File: config.mk
export PLATFORM = asap7
export DESIGN_NAME = uart_hex_scan_driver
export DESIGN_NICKNAME = d
export VERILOG_FILES = /design/src/rtl/uart_hex_scan_driver.sv
export SDC_FILE = /design/constraint.sdc
export NUM_CORES = 1
export LEC_CHECK = 0
export ABC_AREA = 1
export BUFFER_PORTS_ARGS = -buffer_cell BUFx2_ASAP7_75t_R
export CORE_AREA = 3 3 14.6 14.8
export CORNER = TC
export DETAILED_ROUTE_END_ITERATION = 8
export DIE_AREA = 0 0 17.6 17.8
export MAX_ROUTING_LAYER = M5
export REMOVE_ABC_BUFFERS = 1
export SYNTH_ARGS = -nofsm -noshare
export SYNTH_HDL_FRONTEND = slang
export SYNTH_SLANG_ARGS = --single-unit
File: constraint.sdc
# times in ps, capacitances in fF
create_clock -name clk -period 900 [get_ports clk]
set_clock_uncertainty 5 [all_clocks]
set_input_delay 90 -clock clk [delete_from_list [all_inputs] [get_ports clk]]
set_output_delay 90 -clock clk [all_outputs]
set_load 1 [all_outputs]
File: src/rtl/uart_hex_scan_driver.sv
// Buffers the latest NUM_BYTES UART bytes and scans them as hex nibbles onto a common-anode
// multi-digit display. Optional DISPLAY_BLANK_EN darkens digits not yet loaded since reset/clear.
module uart_hex_scan_driver #(
  parameter int unsigned NUM_BYTES = 2,
  parameter int unsigned SCAN_DIV  = 50000
) (
  input  logic                   clk,
  input  logic                   rst_n,
  input  logic [7:0]             rx_data,
  input  logic                   rx_valid,
  input  logic                   clear,
  output logic [3:0]             hex_digit,
  output logic [2*NUM_BYTES-1:0] digit_sel,
  output logic                   digit_blank,
  output logic [7:0]             rx_count
);

  localparam int unsigned NumDigits = 2 * NUM_BYTES;
  localparam int unsigned BufW      = 8 * NUM_BYTES;
  localparam int unsigned IdxW      = $clog2(NumDigits);
  localparam int unsigned CntW      = $clog2(SCAN_DIV);

  localparam logic [CntW-1:0] ScanLast = CntW'(SCAN_DIV - 1);
  localparam logic [IdxW-1:0] IdxLast  = IdxW'(NumDigits - 1);

  logic [BufW-1:0]      buf_q, buf_d;
  logic [7:0]           rx_count_q, rx_count_d;
  logic [CntW-1:0]      scan_q, scan_d;
  logic [IdxW-1:0]      idx_q, idx_d;
  logic [3:0]           hex_q, hex_d;
  logic [NumDigits-1:0] sel_q, sel_d;
  logic                 blank_q, blank_d;

`ifdef DISPLAY_BLANK_EN
  localparam int unsigned FillW = $clog2(NUM_BYTES + 1);
  logic [FillW-1:0] fill_q, fill_d;
  localparam logic BlankRst = 1'b1;
`else
  localparam logic BlankRst = 1'b0;
`endif

  always_comb begin
    buf_d      = buf_q;
    rx_count_d = rx_count_q;
    if (clear) begin
      buf_d      = '0;
      rx_count_d = '0;
    end else if (rx_valid) begin
      buf_d      = (buf_q << 8) | BufW'(rx_data);
      rx_count_d = rx_count_q + 8'd1;
    end

    scan_d = scan_q + CntW'(1);
    idx_d  = idx_q;
    if (scan_q == ScanLast) begin
      scan_d = '0;
      idx_d  = (idx_q == IdxLast) ? '0 : idx_q + IdxW'(1);
    end

`ifdef DISPLAY_BLANK_EN
    fill_d = fill_q;
    if (clear) begin
      fill_d = '0;
    end else if (rx_valid && (int'(fill_q) != NUM_BYTES)) begin
      fill_d = fill_q + FillW'(1);
    end
    blank_d = (int'(idx_d) >= 2 * int'(fill_q));
`else
    blank_d = 1'b0;
`endif

    // Outputs follow the next index so digit_sel and hex_digit switch on the same edge.
    hex_d = buf_q[{idx_d, 2'b00} +: 4];
    sel_d = blank_d ? '1 : ~(NumDigits'(1) << idx_d);
  end

  always_ff @(posedge clk or negedge rst_n) begin
    if (!rst_n) begin
      buf_q      <= '0;
      rx_count_q <= '0;
      scan_q     <= '0;
      idx_q      <= '0;
      hex_q      <= 4'h0;
      sel_q      <= ~NumDigits'(1);
      blank_q    <= BlankRst;
`ifdef DISPLAY_BLANK_EN
      fill_q     <= '0;
`endif
    end else begin
      buf_q      <= buf_d;
      rx_count_q <= rx_count_d;
      scan_q     <= scan_d;
      idx_q      <= idx_d;
      hex_q      <= hex_d;
      sel_q      <= sel_d;
      blank_q    <= blank_d;
`ifdef DISPLAY_BLANK_EN
      fill_q     <= fill_d;
`endif
    end
  end

  assign hex_digit   = hex_q;
  assign digit_sel   = sel_q;
  assign digit_blank = blank_q;
  assign rx_count    = rx_count_q;

endmodule

==> results of run 1 <==
[worst reg2reg max path: cells and delay by family (launching register included)]
| family | cells | stage delay [ps] |
|---|---|---|
| and+or+nand+nor | 7 | 161 |
| DFF | 1 | 92 |
| AOI/OAI and AO/OA | 1 | 43 |
| buffers and inverters | 2 | 33 |
[worst paths after layout]
check                                              end  slack, ps  cells after the start
worst max-delay path            hex_digit[0]$_DFF_PN0_        550                     10
worst min-delay path              buf_q[0]$_DFFE_PN0P_         39                      2
worst max register to register  hex_digit[0]$_DFF_PN0_        550                     10
worst min register to register     scan_q[0]$_DFF_PN0_         52                      0
max in group asynchronous       digit_sel[2]$_DFF_PN1_        737                      1
min in group asynchronous       digit_sel[0]$_DFF_PN0_         66                      1
[area by class of cell]
type | instances | share of cell area
Tie cell | 51 | 0.0484
Sequential cell | 50 | 0.411
Clock buffer | 6 | 0.0149
Multi-Input combinational cell | 159 | 0.370
Clock inverter | 2 | 0.00443
Tap cell | 84 | 0.0531
Inverter | 55 | 0.0553
Timing Repair Buffer | 27 | 0.0427
[routing by layer]
| layer | vias to the layer above | track usage |
|---|---|---|
| M1 | 941 | - |
| M3 | 60 | 0.0530 |
| M6 | 0 | - |
| M2 | 1272 | 0.0568 |
| M7 | - | - |
| M4 | 20 | 0.0163 |
| M5 | 0 | 0.00632 |
[per-stage QoR]
stage	total power [mW]	hold WS, ps	setup slack [ps]	utilization
after floorplan	0.0556	49.2	580	-
after global placement	0.0606	50.4	545	0.345
after detailed placement	0.0607	51.2	537	0.345
after CTS	0.0979	38.4	550	0.352
after global routing	0.101	35.7	534	0.352
final	0.0969	38.9	550	0.352
[flip-flops by register name (all words and copies together), names as in the netlist]
| signal | count |
|---|---|
| buf_q | 16 |
| digit_sel | 4 |
| hex_digit | 4 |
| idx_q | 2 |
| rx_count | 8 |
| scan_q | 16 |
[cell usage after synthesis, drive strengths merged]
cell type  number
AND2           10
AND3            8
AND4            1
AND5            2
AO21            5
AO22           16
AOI21          13
AOI211          1
BUF             6
DFFASRHQN      50
INV            55
NAND2          39
NAND3           2
NOR2           35
NOR3            1
OA21            6
OAI21          10
TIEHI           1
TIELO           1
XNOR2           3
XOR2            7
[cell families after synthesis]
logic type | count (synthesis) | share of synthesized area
compound gates | 51 | 0.153
xor+xnor | 10 | 0.0409
buf+inv | 61 | 0.0785
flops | 50 | 0.484
other cells | 2 | 0.00223
simple gates | 98 | 0.241
[report_power, final]
part	switching [mW]	total [mW]	internal [mW]
Combinational	0.00798	0.0129	0.00488
Sequential	0.00190	0.0462	0.0442
Clock	0.0226	0.0378	0.0152
Total	0.0325	0.0969	0.0643
==> flow_metrics.tcl, run 1 <==
set metrics [dict create \
    first_pass_iters 3 \
    crit_buf_inv 2 \
    multi_input_comb_area_um2 17.1 \
    cts_setup_buffers 0 \
    hold_start "rx_data[0]" \
    cts_tree "done" \
    die_w_um 17.6 \
    cts_hold_buffers 0 \
    slew_headroom 0.281 \
    routed.top_layer "M5" \
    finalCritPeriodShare 0.388 \
    fp.dieH_um 17.8 \
    die-area_um2 313 \
    n_fill_cell 660 \
    cp_cell_sequence "NOR2x2, INVx2, NOR2x1, NAND2x1, OAI21x1, NAND2x2, INVx8, NAND2x1, NAND2x1, NAND2x2" \
    place_area_um2 45.2 \
    fin_cells 434 \
    cp_slowest_stage_delay_ps 92 \
    area_delta_synth_final_pct 17.7 \
    io_buffers 27 \
    drt_iter0_markers 92 \
    min_path_type "in -> reg" \
    cp_common_cell "NAND2x1" \
    drive_gt1_frac 0.211 \
    route.detailed.drc 0 \
    layout_commonest_cell "INVx1" \
    min_period_ps 350 \
    ys_warn_count 1 \
    gr-total-overflow 0 \
    crit_path_start "scan_q[8]$_DFF_PN0_" \
    critPathTopFamily "simple AND/OR/NAND/NOR gates" \
    cp-start-kind "register" \
    grt_pass1_vias 2267 \
    clk_latency_ps 59 \
    vias_per_cell 5.28 \
    grt_pass1_wl_um 1100 \
    max_freq_mhz 2860 \
    endpoint_kind "register" \
    core_um2 131 \
    final_antenna_net_count 0 \
    hold_viol 0 \
    synth_seq_area_share 0.484 \
    start_util 0.299 \
    cts_buffers 5 \
    vias 2293 \
    slew_violations 0 \
    arrival_ps 387 \
    final_cell_mix "INVx1 (51), DFFASRHQNx1 (50), TIEHIx1 (50), NAND2x1 (33), NOR2x1 (33)" \
    syn_avg_cell_area_um2 0.144 \
    ys_seq_elements 50 \
    worstPathRequired_ps 938 \
    nets 361 \
    synth_area_leader_cell "DFFASRHQNx1" \
    setup_viol 0 \
    root_buffer "BUFx4" \
    synth_area_leaders "DFFASRHQNx1 (48%), NAND2x1 (7.4%), NOR2x1 (7.4%)" \
    synth_cell_type_count 28 \
    rows 42 \
    regArea_um2 19.0 \
    wl_m3_um 325 \
    max_slew.worst_pin.slew_ps 230 \
    synth_top_area_frac 0.484 \
    htreeDepth 2 \
    wl_per_cell_um 1.55 \
    wl_m4_um 63 \
    syn_inst 272 \
    post-dp-hpwl_um 515 \
    drt-m2-wl_um 269 \
    p_leak_nw 30.9 \
    cpMaxStageDelayCell "DFFASRHQNx1" \
    power.density_nw_per_um2 2100 \
    cts.clk_slew.worst_paths_ps 30 \
    worstSetupPathType "reg -> reg" \
    outcome "finished, final reports clean" \
    place_congestion 0.522 \
    wirelength_um 673 \
    final_area_um2 46.1 \
    vdd_drop_max_v 0.000659 \
    cts-resized-gates 0 \
    diodes 0 \
    placed_cells 426 \
    clockBufferDepth 2 \
    cap_violations 0 \
    num_io_pins 29 \
    grt_max_degree 51 \
    fin_tns_setup_ps 0 \
    crit_fanout 9 \
    rsz0062_at_grt "false" \
    mappedNetlistArea_um2 39.2 \
    clock_sinks 50 \
    r2r-start "scan_q[8]$_DFF_PN0_" \
    track_usage 0.0353 \
]
Power figures use the tool's default switching activity.
==> run 2, diff against run 1 <==
==> constraint.sdc (replaced) <==
# times in ps, capacitances in fF
create_clock -name clk -period 300 [get_ports clk]
set_clock_uncertainty 5 [all_clocks]
set_input_delay 30 -clock clk [delete_from_list [all_inputs] [get_ports clk]]
set_output_delay 30 -clock clk [all_outputs]
set_load 1 [all_outputs]
==> flow_metrics.tcl, run 2 (same netlist as run 1, synthesis figures left out) <==
set metrics [dict create \
    area_delta_synth_final_pct 26.3 \
    nets 402 \
    cpMaxStageDelayCell "DFFASRHQNx1" \
    cts_buffers 5 \
    slew_headroom 0.659 \
    sw_frac_of_total 0.345 \
    cp.depth 9 \
    grt_pass1_vias 2425 \
    r2r_slack_ps 12 \
    grt_pass1_wl_um 1160 \
    power_frac_clock 0.358 \
    hold_depth 4 \
    min_path_type "in -> reg" \
    diodes 0 \
    post-dp-hpwl_um 546 \
    die-area_um2 313 \
    n_fill_cell 679 \
    gr-total-overflow 0 \
    vias 2503 \
    outcome "finished, final reports clean" \
    setup_viol 0 \
    fin_cells 475 \
    max_slew.worst_pin.slew_ps 109 \
    vdd_drop_max_v 0.00228 \
    core_um2 131 \
    final_cell_mix "INVx1 (50), DFFASRHQNx1 (50), TIEHIx1 (50), BUFx2 (48), NOR2x1 (33)" \
    vias_per_cell 5.27 \
    htreeDepth 2 \
    cp_slowest_stage_delay_ps 84 \
    cts.clk_slew.worst_paths_ps 31 \
    switchingPower_uw 98.5 \
    min_period_ps 288 \
    placed_cells 434 \
    first_pass_iters 2 \
    hold_viol 0 \
    num_io_pins 29 \
    slew_violations 0 \
    cp-start-kind "register" \
    combPwrFrac 0.158 \
    rr_endpoint "hex_digit[3]$_DFF_PN0_" \
    seqPwrFrac 0.484 \
    p_leak_nw 36.7 \
    drt_iter0_markers 43 \
    arrival_ps 325 \
    cts_tree "done" \
    max_freq_mhz 3480 \
    endpoint_kind "register" \
    route.detailed.drc 0 \
    final_antenna_net_count 0 \
    place_congestion 0.543 \
    grt_max_degree 51 \
    fp.dieH_um 17.8 \
    worstPathRequired_ps 337 \
    clk_latency_ps 61 \
    p_int_uw 187 \
    cap_violations 0 \
    crit_fanout 8 \
    root_buffer "BUFx4" \
    hold_start "rx_valid" \
    clock_sinks 50 \
    drive_gt1_frac 0.299 \
    rows 42 \
    worstSetupPathType "reg -> reg" \
    track_usage 0.0365 \
    clockBufferDepth 2 \
    critPathTopFamily "simple AND/OR/NAND/NOR gates" \
    fin_tns_setup_ps 0 \
    hold_path_end "rx_count[0]$_DFFE_PN0P_" \
    start_util 0.299 \
    rsz0062_at_grt "false" \
    power.density_nw_per_um2 5770 \
    cp_cell_sequence "AND2x2, NAND2x1, NOR2x1, NAND3x2, BUFx3, AOI21x1, NOR2x1, NAND2x1, NAND2x2" \
    die_w_um 17.6 \
    wl_per_cell_um 1.49 \
    finalCritPeriodShare 0.958 \
    r2r-start "scan_q[12]$_DFF_PN0_" \
    p_total_uw 286 \
    r2r.worst_path.cells 9 \
    io_buffers 27 \
    crit_buf_inv 1 \
    wirelength_um 706 \
]
==> run 2: layout make-up <==
type                            count  area [um^2]  area share
Multi-Input combinational cell    159         17.1       0.346
Tap cell                           84         2.45      0.0495
Clock buffer                        5        0.510      0.0103
Inverter                           55         2.57      0.0518
Clock inverter                      3        0.248     0.00501
Tie cell                           51         2.23      0.0451
Timing Repair Buffer               68         5.42       0.110
Sequential cell                    50         19.0       0.383
==> run 2: how the worst max path moves through the flow <==
stage / end / startpoint
2_1_floorplan: hex_digit[0]$_DFF_PN0_ / scan_q[8]$_DFF_PN0_
3_3_place_gp: hex_digit[0]$_DFF_PN0_ / scan_q[0]$_DFF_PN0_
3_5_place_dp: hex_digit[1]$_DFF_PN0_ / scan_q[0]$_DFF_PN0_
4_1_cts: scan_q[14]$_DFF_PN0_ / scan_q[0]$_DFF_PN0_
5_1_grt: hex_digit[1]$_DFF_PN0_ / scan_q[15]$_DFF_PN0_
6_report: hex_digit[3]$_DFF_PN0_ / scan_q[12]$_DFF_PN0_
==> run 2: timing repair <==
action | in CTS | in global routing
hold buffers | 21 | 0
gates resized for setup | 0 | 2
endpoints found under the hold margin | 61 | 0
setup buffers | 2 | 10
pin swaps | 1 | 3
setup endpoints to repair | 4 | 6
==> run 2: metrics by stage <==
step                      worst slack, ps  hold WS, ps  area (um^2)   util
after floorplan                     -20.2        -1.67         40.8      -
after global placement              0.984         48.4         46.0  0.351
after detailed placement            -7.51         48.5         46.0  0.351
after CTS                          -0.576         7.99         48.5  0.370
after global routing               0.0288         7.20         49.5  0.378
final                                12.5         8.18         49.5  0.378
==> run 2: worst reg2reg max path: stages (launching register included) <==
cell and delay, ps:
DFFASRHQNx1 84, AND2x2 36, NAND2x1 13, NOR2x1 22, NAND3x2 21, BUFx3 32
AOI21x1 17, NOR2x1 14, NAND2x1 14, NAND2x2 13
==> run 2: metal layers <==
metal	vias up	global-route usage	part of all wire	routed length, um
M7	-	-	0	0
M2	1390	0.0577	0.40	279
M5	0	0.00746	0.030	21
M1	1023	-	-	-
M6	0	-	0	0
M4	20	0.0159	0.084	59
M3	70	0.0557	0.49	345
==> run 2: power groups by stage <==
stage               Combinational (mW)  Sequential (mW)  Clock [mW]
global placement                0.0397            0.143           0
finish                          0.0451            0.138       0.102
floorplan                       0.0248            0.142           0
CTS                             0.0458            0.138       0.105
global route                    0.0489            0.139       0.110
detailed placement              0.0402            0.143           0
==> run 3, diff against run 2 <==
==> constraint.sdc (replaced) <==
# times in ps, capacitances in fF
create_clock -name clk -period 345 [get_ports clk]
set_clock_uncertainty 5 [all_clocks]
set_input_delay 34.5 -clock clk [delete_from_list [all_inputs] [get_ports clk]]
set_output_delay 34.5 -clock clk [all_outputs]
set_load 1 [all_outputs]
==> flow_metrics.tcl, run 3 (same netlist as run 1, synthesis figures left out) <==
set metrics [dict create \
    rsz0062_at_grt "false" \
    arrival_ps 357 \
    cap_violations 0 \
    dp_slack_ps 27.8 \
    cts-resized-gates 0 \
    cts_buffers 5 \
    core_um2 131 \
    drive_gt1_frac 0.254 \
    fin_util 0.363 \
    p_total_uw 245 \
    regArea_um2 19.0 \
    slew_headroom 0.441 \
    wirelength_um 698 \
    diodes 0 \
    grt_max_degree 39 \
    post-dp-hpwl_um 529 \
    root_buffer "BUFx4" \
    gr-total-overflow 0 \
    wl_m4_um 62 \
    multi_input_comb_area_um2 17.1 \
    crit_fanout 9 \
    r2r.worst_path.cells 10 \
    outcome "complete, but fails checks" \
    cts.clk_slew.worst_paths_ps 27 \
    nets 382 \
    endpoint_kind "register" \
    die-area_um2 313 \
    grt_pass1_vias 2316 \
    power.density_nw_per_um2 5150 \
    fp.dieH_um 17.8 \
    vias_per_cell 5.30 \
    clock_sinks 50 \
    min_period_ps 321 \
    clk_latency_ps 61 \
    die_w_um 17.6 \
    max_slew.worst_pin.slew_ps 179 \
    wl_per_cell_um 1.54 \
    violations "hold timing" \
    rr_endpoint "hex_digit[0]$_DFF_PN0_" \
    min_path_type "in -> async" \
    area_delta_synth_final_pct 21.2 \
    vdd_drop_max_v 0.00151 \
    r2r-start "scan_q[0]$_DFF_PN0_" \
    worstPathRequired_ps 381 \
    layout_commonest_cell "INVx1" \
    r2r_slack_ps 24 \
    cp-start-kind "register" \
    slew_violations 0 \
    vias 2408 \
    clockBufferDepth 2 \
    worst_hold_slack_ps -3.77 \
    track_usage 0.0365 \
    setup_viol 0 \
    cts_tree "done" \
    first_pass_iters 2 \
    final_antenna_net_count 0 \
    drt-m2-wl_um 285 \
    n_fill_cell 660 \
    htreeDepth 2 \
    p_leak_nw 32.5 \
    drt_iter0_markers 50 \
    max_freq_mhz 3120 \
    worstSetupPathType "reg -> reg" \
    worst_slack_ps 24.1 \
    place_congestion 0.526 \
    final_cell_mix "INVx1 (51), DFFASRHQNx1 (50), TIEHIx1 (50), BUFx2 (43)" \
    num_io_pins 29 \
    start_util 0.299 \
    route.detailed.drc 0 \
    hold_viol 3 \
    grt_pass1_wl_um 1130 \
    io_buffers 27 \
    rows 42 \
    routed.top_layer "M5" \
    fin_tns_setup_ps 0 \
    wl_m3_um 328 \
    finalCritPeriodShare 0.930 \
]
[run 3: cell types whose count changed in the layout (fill, tap and decap cells not counted), sizes merged]
cell | before | now
BUF | 73 | 53
INV | 58 | 57
[run 3: final cells by class]
type | instances | share of cell area
clock inverters | 2 | 0.00368
well taps | 84 | 0.0515
inverters | 55 | 0.0537
repair buffers | 48 | 0.0752
tie cells | 51 | 0.0469
flip-flops and latches | 50 | 0.399
clock buffers | 5 | 0.0107
multi-input cells | 159 | 0.359
[run 3: how the worst max path moves through the flow]
stage	from	endpoint	slack, ps	depth (start not counted)
3_5_place_dp	scan_q[0]$_DFF_PN0_	hex_digit[2]$_DFF_PN0_	28	10
4_1_cts	scan_q[0]$_DFF_PN0_	hex_digit[2]$_DFF_PN0_	26	10
5_1_grt	scan_q[0]$_DFF_PN0_	hex_digit[2]$_DFF_PN0_	11	10
3_3_place_gp	scan_q[0]$_DFF_PN0_	hex_digit[1]$_DFF_PN0_	33	10
2_1_floorplan	scan_q[8]$_DFF_PN0_	hex_digit[0]$_DFF_PN0_	25	10
6_report	scan_q[0]$_DFF_PN0_	hex_digit[0]$_DFF_PN0_	24	10
[run 3: repair_timing]
action / CTS / global route
hold buffers: 9 / 7
setup buffers: 0 / 0
endpoints found under the hold margin: 9 / 7
[run 3: through the flow]
step                cells  cell area [um^2]
finish                454              47.5
global route          454              47.5
CTS                   447              47.0
detailed placement    431              45.7
global placement      431              45.7
floorplan             315              40.8
[run 3: power by group]
group          internal, mW  switching (mW)
registers             0.115         0.00506
clock network        0.0296          0.0574
logic                0.0155          0.0218
total                 0.161          0.0842
[run 3: routing by layer]
metal / up-vias / global-route usage
M7: - / -
M6: 0 / -
M5: 0 / 0.00834
M4: 22 / 0.0160
M3: 69 / 0.0527
M2: 1334 / 0.0600
M1: 983 / -
[run 3: worst max-delay path, cell delays in order (launching register included)]
cell	delay (ps)
DFFASRHQNx1	77
NOR2x2	28
NAND2x2	21
INVx2	14
NAND2x1	22
INVx1	21
NAND2x1	21
OAI21x1	40
NOR2x1	23
NAND2x1	15
NAND2x2	13
